==> config.mk <==
export PLATFORM = ihp-sg13g2
export DESIGN_NAME = mul_div_unit
export DESIGN_NICKNAME = d
export VERILOG_FILES = /design/src/rtl/mips_pkg.sv /design/src/rtl/md_sign_fix.sv /design/src/rtl/mul_div_unit.sv
export SDC_FILE = /design/constraint.sdc
export NUM_CORES = 1
export LEC_CHECK = 0
export ABC_CLOCK_PERIOD_IN_PS = 2900
export BUFFER_PORTS_ARGS = -buffer_cell sg13g2_buf_2
export CAP_MARGIN = 30
export CORE_MARGIN = 20
export CORE_UTILIZATION = 43
export DETAILED_ROUTE_END_ITERATION = 8
export GPL_ROUTABILITY_DRIVEN = 0
export HOLD_SLACK_MARGIN = 0.03
export PLACE_DENSITY_LB_ADDON = 0.12
export SYNTH_ARGS = -nofsm -noshare
export SYNTH_HDL_FRONTEND = slang
export SYNTH_SLANG_ARGS = --single-unit
==> constraint.sdc <==
create_clock -name clk -period 2.9 [get_ports clk]
set_clock_uncertainty 0.05 [all_clocks]
set_input_delay 0.58 -clock clk [delete_from_list [all_inputs] [get_ports clk]]
set_output_delay 0.58 -clock clk [all_outputs]
set_load 0.03 [all_outputs]
==> src/rtl/mips_pkg.sv <==
// mips_pkg: shared op/state encodings and helpers for the mul/div unit
package mips_pkg;
  typedef enum logic [1:0] {
    MD_MULTU = 2'b00,
    MD_MULT  = 2'b01,
    MD_DIVU  = 2'b10,
    MD_DIV   = 2'b11
  } md_op_e;
  typedef enum logic [1:0] {
    IDLE = 2'b00,
    CALC = 2'b01,
    FIX  = 2'b10
  } md_state_e;
  localparam int MD_ITERS = 32;
  function automatic logic md_is_div(input logic [1:0] o);
    return o == MD_DIVU || o == MD_DIV;
  endfunction
  function automatic logic md_is_signed(input logic [1:0] o);
    return o == MD_MULT || o == MD_DIV;
  endfunction
endpackage

==> src/rtl/md_sign_fix.sv <==
// md_sign_fix: operand magnitudes on entry and result sign correction on exit
module md_sign_fix #(
  parameter int WIDTH = 32
) (
  input  logic               sgn,
  input  logic [WIDTH-1:0]   a,
  input  logic [WIDTH-1:0]   b,
  output logic [WIDTH-1:0]   abs_a,
  output logic [WIDTH-1:0]   abs_b,
  input  logic               neg_p,
  input  logic               neg_q,
  input  logic               neg_r,
  input  logic [2*WIDTH-1:0] acc,
  output logic [2*WIDTH-1:0] prod,
  output logic [WIDTH-1:0]   quo,
  output logic [WIDTH-1:0]   rem
);
  always_comb begin
    abs_a = sgn && a[WIDTH-1] ? -a : a;
    abs_b = sgn && b[WIDTH-1] ? -b : b;
    prod  = neg_p ? -acc : acc;
    quo   = neg_q ? -acc[WIDTH-1:0] : acc[WIDTH-1:0];
    rem   = neg_r ? -acc[2*WIDTH-1:WIDTH] : acc[2*WIDTH-1:WIDTH];
  end
endmodule

==> src/rtl/mul_div_unit.sv <==
// mul_div_unit: iterative MULT/MULTU/DIV/DIVU owning the HI/LO register pair
module mul_div_unit
  import mips_pkg::*;
#(
  parameter int WIDTH = 32
) (
  input  logic             clk,
  input  logic             rst_n,
  input  logic             start,
  input  logic [1:0]       op,
  input  logic [WIDTH-1:0] a,
  input  logic [WIDTH-1:0] b,
  input  logic             wr_hi,
  input  logic             wr_lo,
  output logic             busy,
  output logic             done,
  output logic             div_by_zero,
  output logic [WIDTH-1:0] hi,
  output logic [WIDTH-1:0] lo
);
  localparam int CW = $clog2(MD_ITERS);
  md_state_e state, next;
  logic [CW-1:0] cnt;
  logic [2*WIDTH-1:0] acc, prod;
  logic [WIDTH-1:0] mc, abs_a, abs_b, quo, rem;
  logic [WIDTH:0] sum, diff;
  logic div_q, sa, sb, load, iter, fin;
  // a zero divisor keeps the all-ones quotient and recovers a as the remainder
  md_sign_fix #(.WIDTH(WIDTH)) u_fix (
    .sgn   (md_is_signed(op)),
    .a     (a),
    .b     (b),
    .abs_a (abs_a),
    .abs_b (abs_b),
    .neg_p (sa ^ sb),
    .neg_q ((sa ^ sb) && mc != '0),
    .neg_r (sa),
    .acc   (acc),
    .prod  (prod),
    .quo   (quo),
    .rem   (rem)
  );
  always_ff @(posedge clk or negedge rst_n)
    if (!rst_n) state <= IDLE;
    else state <= next;
  always_comb
    next = state == IDLE ? (start ? CALC : IDLE) :
           state == CALC ? (cnt == CW'(MD_ITERS - 1) ? FIX : CALC) : IDLE;
  always_comb begin
    load = state == IDLE && start;
    iter = state == CALC;
    fin  = state == FIX;
  end
  // multiply: acc = {partial, multiplier}; divide: acc = {remainder, dividend/quotient}
  always_comb begin
    sum  = {1'b0, acc[2*WIDTH-1:WIDTH]} + (acc[0] ? {1'b0, mc} : '0);
    diff = acc[2*WIDTH-1:WIDTH-1] - {1'b0, mc};
  end
  always_ff @(posedge clk or negedge rst_n)
    if (!rst_n) begin
      {busy, done, div_by_zero, div_q, sa, sb} <= '0;
      cnt <= '0;
      acc <= '0;
      mc  <= '0;
      hi  <= '0;
      lo  <= '0;
    end else begin
      busy <= next != IDLE;
      done <= fin;
      if (load) begin
        div_q       <= md_is_div(op);
        sa          <= md_is_signed(op) && a[WIDTH-1];
        sb          <= md_is_signed(op) && b[WIDTH-1];
        mc          <= md_is_div(op) ? abs_b : abs_a;
        acc         <= {{WIDTH{1'b0}}, md_is_div(op) ? abs_a : abs_b};
        cnt         <= '0;
        div_by_zero <= 1'b0;
      end
      if (iter) begin
        cnt <= cnt + 1'b1;
        acc <= div_q ? (diff[WIDTH] ? {acc[2*WIDTH-2:0], 1'b0}
                                    : {diff[WIDTH-1:0], acc[WIDTH-2:0], 1'b1})
                     : {sum, acc[WIDTH-1:1]};
      end
      if (fin) begin
        {hi, lo}    <= div_q ? {rem, quo} : prod;
        div_by_zero <= div_q && mc == '0;
      end
      if (state == IDLE && !start) begin
        if (wr_hi) hi <= a;
        if (wr_lo) lo <= a;
      end
    end
endmodule

==> flow_metrics.py, run 1 <==
metrics = {
    "status": {
        "status": "finished, violations left",
        "violations": "max-fanout violations",
    },
    "floorplanning": {
        "die_w_um": 301.3,
        "die-area_um2": 90780,
        "start_util_pct": 43.74,
        "num_rows": 68,
        "ioPinCount": 138,
        "core_um2": 67120,
        "die_h_um": 301.3,
        "taps": 0,
    },
    "global_routing": {
        "grt_usage_pct": 11.44,
        "antenna_found_initial": 0,
        "grt_pass1_vias": 16589,
        "grt_overflow": 0,
        "grt_max_degree": 17,
        "grt_pass1_wl_mm": 118.9,
    },
    "clock_network": {
        "cts_hold_buf": 0,
        "clk_root_buffer_cell": "buf_8",
        "clkLatencyLatePin_ps": 390,
        "clock_path_buffers": 3,
        "cts_tree": "done",
        "htree_levels": 5,
        "clkSlewWorstSetupHoldPaths_ps": 30,
        "cts_num_sinks": 173,
        "numCtsBuffers": 49,
    },
    "setup_path": {
        "cp-startpoint": "acc[0]",
        "critPathLaunchType": "register",
        "crit_fanout": 8,
        "crit_path_end_kind": "register",
        "timing.reg2reg.setup_slack_ps": 180,
        "cpPeakStageDelay_ps": 240,
        "r2r_cells": 17,
        "crit_required_ps": 3120,
        "arrival_ps": 2930,
        "cp_slowest_cell": "a221oi_1",
        "r2r-end": "acc[61]",
        "critical_path_class": "register to register",
        "crit_end": "acc[61]",
        "r2r_start": "acc[0]",
        "crit_chain": "buf_1 > buf_2 > buf_1 > buf_2 > nand2_1 > xor2_1 > nor2_1 > a22oi_1 > a21oi_1 > a221oi_1 > buf_1 > a22oi_1 > nand3b_1 > and4_1 > a221oi_1 > nor4_1 > or3_1",
        "crit_top_cell": "buf_1",
    },
    "detailed_routing": {
        "via_per_inst": 6.703,
        "ant_nets": 0,
        "first_pass_iters": 5,
        "drt_iter0_drc": 1084,
        "drc_errors": 0,
        "totalWireLength_mm": 80.49,
        "vias": 17206,
        "wl_per_cell_um": 31.36,
    },
    "sta": {
        "fmax_mhz": 368.2,
        "setup-tns-final_ps": 0,
        "drv_fanout": 1,
        "period_share_pct": 93.64,
        "setup_viol": 0,
        "maxSlewHeadroom_pct": 77.41,
        "hold_violations": 0,
        "slew_viol_final": 0,
        "tightest_slew_ps": 566.4,
        "final.min_clock_period_ps": 2716,
        "grt_setup_unrepaired": "false",
    },
    "place": {
        "io_buffers": 137,
        "hpwl_mm": 65.92,
    },
    "worst_hold_path": {
        "hp-class": "register to register",
    },
    "layout": {
        "layout_common_cells": "o21ai_1, buf_1, nand2_1",
        "area_growth_pct": 9.035,
        "finalNetCount": 2627,
        "fillCellCount": 4228,
        "layout-drive-gt1-share_pct": 8.765,
        "final_common_cell": "o21ai_1",
        "diodes": 0,
    },
    "power_and_ir_drop": {
        "peakVddDrop_mv": 14.87,
        "power_mw": 17.81,
        "p_per_area_nw_per_um2": 556.4,
        "p_leak_nw": 2326,
    },
    "synthesis": {
        "synth_fp_nets": 2454,
        "yosysUniqueCellTypes": 33,
        "ys_warn_count": 1,
        "synth.avg_cell_area_um2": 12.32,
        "syn_inst": 2383,
        "ys_ff_latch": 173,
        "syn_area_um2": 29360,
        "seq_area_frac_synth_pct": 28.87,
    },
    "flow_run": {
        "drv_cap": 0,
    },
}
## stage by stage
stage	instance area [um^2]	setup slack (ps)	hold slack, ps	std cells	util (%)
after global placement	30330	46.59	232.0	2496	45.19
after floorplan	29360	207.2	219.6	2383	-
final	32010	184.4	249.4	2567	47.69
after CTS	31900	85.04	248.4	2558	47.53
after global routing	32010	8.244	268.6	2567	47.69
after detailed placement	30330	27.45	238.9	2496	45.19
## metal layers
| layer | track usage [%] | routed length, um |
|---|---|---|
| Metal2 | 27.16 | 39330 |
| Metal4 | 0.1182 | 3578 |
| Metal5 | 0 | 10 |
| Metal3 | 19.24 | 37580 |
## synthesized netlist by cell type
cell type  instances  area (um^2)
and2_1            47        426.4
nand3_1           44        399.2
nand2_1          227         1647
nor2_2             2        21.77
inv_1             67        364.7
a21oi_1          206         1869
xor2_1            70         1016
nor4_2             6        130.6
or3_1             10        127.0
nand2b_2           1        14.52
or2_1             20        181.4
a221oi_1          30        435.5
buf_2             36        326.6
o21ai_1          320         2903
nor3_2             3        48.99
nor3_1            72        653.2
nand2b_1          93        843.7
buf_4             12        174.2
nand4_1           23        250.4
nand2_2            1        10.89
buf_1            275         1996
nor4_1            32        348.4
and4_1             8        116.1
or4_1              7        101.6
dfrbpq_1         173         8475
nand3b_1          15        190.5
a21o_1            24        304.8
and3_1            15        190.5
xnor2_1          167         2424
a22oi_1           86        933.0
mux2_1            19        344.7
nor2_1           210         1524
nor2b_1           62        562.5
## power by group
part	internal (mW)	switching [mW]	total, mW
Clock	1.65	0.878	2.53
Sequential	4.75	0.808	5.56
Combinational	3.74	5.97	9.71
## critical path: cells and delay by family, from the launching register on
family	cells	cell delay, ps
AO/OA/AOI/OAI	5	670
XOR/XNOR	1	150
buffers and inverters	5	820
flip-flops	1	210
AND/OR/NAND/NOR	6	700
## worst min-delay path by stage
stage / cells past startpoint / startpoint / end
final: 2 / lo[0] / lo[0]
after global routing: 2 / lo[0] / lo[0]
after CTS: 2 / lo[0] / lo[0]
after detailed placement: 2 / lo[0] / lo[0]
after global placement: 2 / lo[0] / lo[0]
after floorplan: 1 / cnt[4] / cnt[4]
## logic make-up (layout without fill, tap and decap cells)
family / Yosys count / count (layout) / share of synthesized area (%)
XOR/XNOR: 237 / 237 / 11.72
multiplexers: 19 / 19 / 1.174
flip-flops: 173 / 173 / 28.87
buffers and inverters: 390 / 574 / 9.747
AO/OA/AOI/OAI: 666 / 666 / 21.96
AND/OR/NAND/NOR: 898 / 898 / 26.53
## what timing repair did
item / CTS / global route
hold endpoints to repair: 0 / 0
setup buffers: 0 / 9
resized for setup: 0 / 9
endpoints found under the setup margin: 0 / 26
## registers in the layout (all words and copies together) (netlist names)
register	cells
acc	64
hi	32
lo	32
mc	32
cnt	5
state	2
busy	1
div_by_zero	1
div_q	1
done	1
sa	1
sb	1
## area by class of cell
class | instances | area [um^2] | share of cell area, %
Sequential cell | 173 | 8477 | 26.48
Inverter | 67 | 364.7 | 1.139
Timing Repair Buffer | 445 | 3551 | 11.09
Clock buffer | 49 | 1504 | 4.699
Clock inverter | 13 | 70.76 | 0.2211
Multi-Input combinational cell | 1820 | 18040 | 56.37
Power figures use the tool's default switching activity.
==> inputs of run 2 (changes only) <==
ABC_CLOCK_PERIOD_IN_PS = 3500   (was 2900)
clock period = 3.5 ns   (was 2.9 ns; I/O delays follow)
==> run 2 against run 1 <==
Non-clock buffer count is 54 lower. Sequential cell count is the same. The flow still finishes with violations (max-fanout violations). Cell area is 1.5% lower. Critical path type unchanged.
==> flow_metrics.py, run 2 (synthesis gave the netlist of run 1 again) <==
metrics = {
    "layout": {
        "max_flop_register": "acc",
        "area_growth_pct": 7.416,
        "layout-drive-gt1-share_pct": 8.078,
        "diodes": 0,
        "largest_reg_flops": 64,
        "finalNetCount": 2573,
        "layout_common_cells": "o21ai_1, buf_1, nand2_1",
        "fillCellCount": 4230,
        "finalNonFillerCells": 2513,
        "final_common_cell": "o21ai_1",
    },
    "floorplanning": {
        "die-area_um2": 90780,
        "num_rows": 68,
        "taps": 0,
        "start_util_pct": 43.74,
        "die_h_um": 301.3,
        "core_um2": 67120,
        "ioPinCount": 138,
        "die_w_um": 301.3,
    },
    "clock_network": {
        "clkLatencyLatePin_ps": 390,
        "clock_path_buffers": 3,
        "numCtsBuffers": 49,
        "cts_setup_buffers": 0,
        "cts_tree": "done",
        "clkSlewWorstSetupHoldPaths_ps": 30,
        "clk_root_buffer_cell": "buf_8",
        "htree_levels": 5,
        "cts_num_sinks": 173,
        "cts_resized": 0,
        "cts_hold_buf": 0,
    },
    "setup_path": {
        "critPathLaunchType": "register",
        "crit_required_ps": 3700,
        "crit_path_end_kind": "register",
        "critical_path_class": "register to register",
        "crit_fanout": 8,
        "arrival_ps": 3220,
    },
    "global_routing": {
        "grt_pass1_vias": 16312,
        "antenna_found_initial": 0,
        "grt_max_degree": 17,
        "grt_overflow": 0,
        "grt_pass1_wl_mm": 118.0,
        "grt_usage_pct": 11.34,
    },
    "power_and_ir_drop": {
        "peakVddDrop_mv": 18.09,
        "power_mw": 14.57,
        "p_per_area_nw_per_um2": 461.9,
        "p_leak_nw": 2351,
    },
    "status": {
        "status": "finished, violations left",
        "violations": "max-fanout violations",
    },
    "sta": {
        "drv_fanout": 1,
        "grt_setup_unrepaired": "false",
        "slew_viol_final": 0,
        "setup-tns-final_ps": 0,
        "hold_violations": 0,
        "setup_viol": 0,
        "fmax_mhz": 331.4,
        "period_share_pct": 86.22,
        "hold-worst-slack_ps": 248.6,
        "fin_ws_ps": 482.4,
        "tightest_slew_ps": 545.3,
        "maxSlewHeadroom_pct": 78.25,
        "final.min_clock_period_ps": 3018,
    },
    "place": {
        "io_buffers": 137,
        "place_ws_ps": 298.0,
        "place_inst": 2451,
        "hpwl_mm": 65.10,
    },
    "detailed_routing": {
        "totalWireLength_mm": 79.63,
        "drc_errors": 0,
        "wl_per_cell_um": 31.69,
        "vias": 16820,
        "metal3WireLength_mm": 37.16,
        "via_per_inst": 6.693,
        "ant_nets": 0,
        "first_pass_iters": 5,
        "metal2_length_mm": 39.32,
        "drt_iter0_drc": 1044,
        "metal4_length_mm": 3.139,
    },
    "worst_hold_path": {
        "hp-class": "register to register",
    },
    "flow_run": {
        "drv_cap": 0,
    },
}
## run 2: final cells by class
type / count / area (um^2) / share of cell area [%]
multi-input cells: 1820 / 18020 / 57.15
clock buffers: 49 / 1504 / 4.770
flip-flops and latches: 173 / 8475 / 26.87
repair buffers: 391 / 3099 / 9.827
clock inverters: 13 / 70.76 / 0.2244
inverters: 67 / 364.7 / 1.156
## run 2: routing by layer
metal | vias to the layer above | track usage, % | share of wire (%)
Metal3 | 470 | 18.98 | 47
Metal1 | 8384 | - | -
Metal2 | 7962 | 27.06 | 49
Metal4 | 4 | 0.1182 | 3.9
Metal5 | - | 0 | 0.019
## run 2: worst paths after layout
check	end	slack [ps]	depth (start not counted)	startpoint
max in group asynchronous	hi[16]	1900	5	rst_n
worst min-delay path	cnt[4]	250	1	cnt[4]
min in group asynchronous	lo[26]	650	2	rst_n
worst max-delay path	acc[54]	480	13	mc[0]
worst max register to register	acc[54]	480	13	mc[0]
worst min register to register	cnt[4]	250	1	cnt[4]
## run 2: worst max-delay path, cell delays in order (launching register included)
cell      delay (ps)
dfrbpq_1         250
nand2b_1         190
a221oi_1         270
nand3_1          190
a221oi_1         190
o21ai_1          190
a221oi_1         420
nor3_1           130
nor3_1           330
nand2_2          160
a221oi_1         170
a21oi_1          120
xnor2_1          110
o21ai_1          110
## run 2: stage by stage
stage	util (%)	instance area, um^2
after floorplan	-	29360
after global placement	44.64	29960
after detailed placement	44.64	29960
after CTS	46.99	31540
after global routing	46.99	31540
final	46.99	31540
## run 2: power breakdown
part	internal (mW)	total, mW	switching (mW)
combinational	2.98	7.86	4.87
clock	1.37	2.09	0.716
sequential	3.94	4.62	0.684
==> inputs of run 3 (changes only) <==
CORE_UTILIZATION = 55   (was 43)
==> run 3 against run 2 <==
The run still ends with max-fanout violations unresolved. Total power fell by 0.92%. Setup slack got worse by 68 ps. Non-clock buffer count fell by 1. Clock-buffer cell count did not move. Cell area barely moved. Global-route usage rose by 1.7 points. Largest power group unchanged. Largest cell class unchanged. Sequential cell count did not move. Combinational power fell by 2%. Sequential share of layout area barely moved. Register-to-register slack got worse by 70 ps. Highest routed layer unchanged. Worst hold slack got worse by 2.8 ps.
==> flow_metrics.py, run 3 (synthesis gave the netlist of run 1 again) <==
metrics = {
    "status": {
        "status": "finished, violations left",
        "violations": "max-fanout violations",
    },
    "sta": {
        "fmax_mhz": 324.1,
        "hold_violations": 0,
        "setup-tns-final_ps": 0,
        "period_share_pct": 88.15,
        "drv_fanout": 1,
        "setup_viol": 0,
        "grt_setup_unrepaired": "false",
        "maxSlewHeadroom_pct": 75.92,
        "slew_viol_final": 0,
        "tightest_slew_ps": 603.7,
        "final.min_clock_period_ps": 3085,
        "hold-worst-slack_ps": 245.8,
    },
    "clock_network": {
        "htree_levels": 5,
        "cts_hold_buf": 0,
        "clkSlewWorstSetupHoldPaths_ps": 30,
        "cts_resized": 0,
        "clock_path_buffers": 3,
        "cts_tree": "done",
        "cts_num_sinks": 173,
        "clkLatencyLatePin_ps": 380,
        "cts_setup_buffers": 0,
        "numCtsBuffers": 49,
        "clk_root_buffer_cell": "buf_8",
    },
    "flow_run": {
        "drv_cap": 0,
    },
    "worst_hold_path": {
        "hp-class": "register to register",
    },
    "power_and_ir_drop": {
        "switchingPower_mw": 6.141,
        "p_leak_nw": 1455,
        "pwr-share-comb_pct": 53.4,
        "peakVddDrop_mv": 9.105,
        "intPower_mw": 8.291,
        "p_per_area_nw_per_um2": 457.9,
        "p_clk_share_pct": 14.6,
        "swShare_pct": 42.55,
        "power_mw": 14.43,
        "p_seq_share_pct": 32.0,
    },
    "setup_path": {
        "cpPeakStageDelay_ps": 320,
        "path_delay_family": "simple AND/OR/NAND/NOR gates",
        "critical_path_class": "register to register",
        "crit_path_end_kind": "register",
        "crit_required_ps": 3710,
        "cp_num_buf_inv": 5,
        "crit_fanout": 8,
        "crit_top_cell": "buf_1",
        "critPathLaunchType": "register",
        "crit_chain": "buf_1 > buf_1 > buf_1 > buf_1 > buf_1 > and2_1 > nor2_1 > nor4_1 > nor2b_1 > nand3_1 > a21o_1 > a22oi_1 > nand3b_1 > and4_1 > a221oi_1 > nor4_1 > or3_1",
        "arrival_ps": 3300,
        "cp_slowest_cell": "dfrbpq_1",
    },
    "layout": {
        "final_common_cell": "o21ai_1",
        "finalNetCount": 2572,
        "largest_reg_flops": 64,
        "diodes": 0,
        "area_growth_pct": 7.373,
        "max_flop_register": "acc",
        "fillCellCount": 2973,
        "fin_area_um2": 31520,
        "layout-drive-gt1-share_pct": 8.081,
        "layout_common_cells": "o21ai_1, buf_1, nand2_1",
    },
    "detailed_routing": {
        "totalWireLength_mm": 74.38,
        "drt_iter0_drc": 1182,
        "via_per_inst": 6.687,
        "drc_errors": 0,
        "vias": 16797,
        "ant_nets": 0,
        "wl_per_cell_um": 29.61,
        "first_pass_iters": 5,
    },
    "floorplanning": {
        "ioPinCount": 138,
        "taps": 0,
        "die_h_um": 271.0,
        "die_w_um": 271.0,
        "core_um2": 52360,
        "start_util_pct": 56.07,
        "die-area_um2": 73460,
        "num_rows": 60,
    },
    "place": {
        "post_dp_cell_area_um2": 29950,
        "io_buffers": 137,
        "hpwl_mm": 60.36,
    },
    "global_routing": {
        "grt_max_degree": 17,
        "antenna_found_initial": 0,
        "grt_pass1_vias": 16349,
        "grt_usage_pct": 13.05,
        "grt_pass1_wl_mm": 112.3,
        "grt_overflow": 0,
    },
}
run 3: changes by cell type in the layout (fill, tap and decap cells not counted):
cell,change
buf_1,-1
buf_2,+1
buf_4,-1
run 3: final timing paths:
check	from	endpoint	slack, ps	cells after the start
max	acc[0]	acc[61]	410	17
min in group asynchronous	rst_n	lo[29]	500	1
max reg2reg	acc[0]	acc[61]	410	17
min	div_by_zero	div_by_zero	250	2
max in group asynchronous	rst_n	div_by_zero	1930	5
min reg2reg	div_by_zero	div_by_zero	250	2
run 3: worst register-to-register path, stage by stage (launching register included):
cell and delay (ps):
dfrbpq_1 320, buf_1 200, buf_1 150, buf_1 170, buf_1 160, buf_1 170
and2_1 130, nor2_1 70, nor4_1 260, nor2b_1 200, nand3_1 110, a21o_1 160
a22oi_1 170, nand3b_1 140, and4_1 180, a221oi_1 50, nor4_1 170, or3_1 130
run 3: power groups by stage:
stage	clock network, mW	registers, mW	logic, mW
after global routing	2.19	4.70	8.45
after global placement	0	4.61	7.39
after detailed placement	0	4.63	7.53
after CTS	2.10	4.61	7.58
after floorplan	0	4.45	5.82
final	2.10	4.62	7.71
run 3: area by class of cell:
type,instances,area [um^2],area share [%]
repair buffers,390,3086,9.790
multi-input cells,1820,18020,57.17
clock inverters,13,70.76,0.2245
clock buffers,49,1504,4.772
inverters,67,364.7,1.157
flip-flops and latches,173,8475,26.88
run 3: through the flow:
stage	utilization (%)	cells	worst slack [ps]
after floorplan	-	2383	687.1
after global placement	57.19	2450	441.5
after detailed placement	57.19	2450	389.4
after CTS	60.20	2512	434.1
after global routing	60.20	2512	118.3
final	60.20	2512	414.8
run 3: metal layers:
| metal | vias up | wire (um) | global-route usage (%) |
|---|---|---|---|
| Metal4 | 5 | 4305 | 0.9775 |
| Metal2 | 7820 | 36040 | 30.89 |
| Metal1 | 8391 | - | - |
| Metal5 | - | 46 | 0 |
| Metal3 | 581 | 33980 | 21.40 |
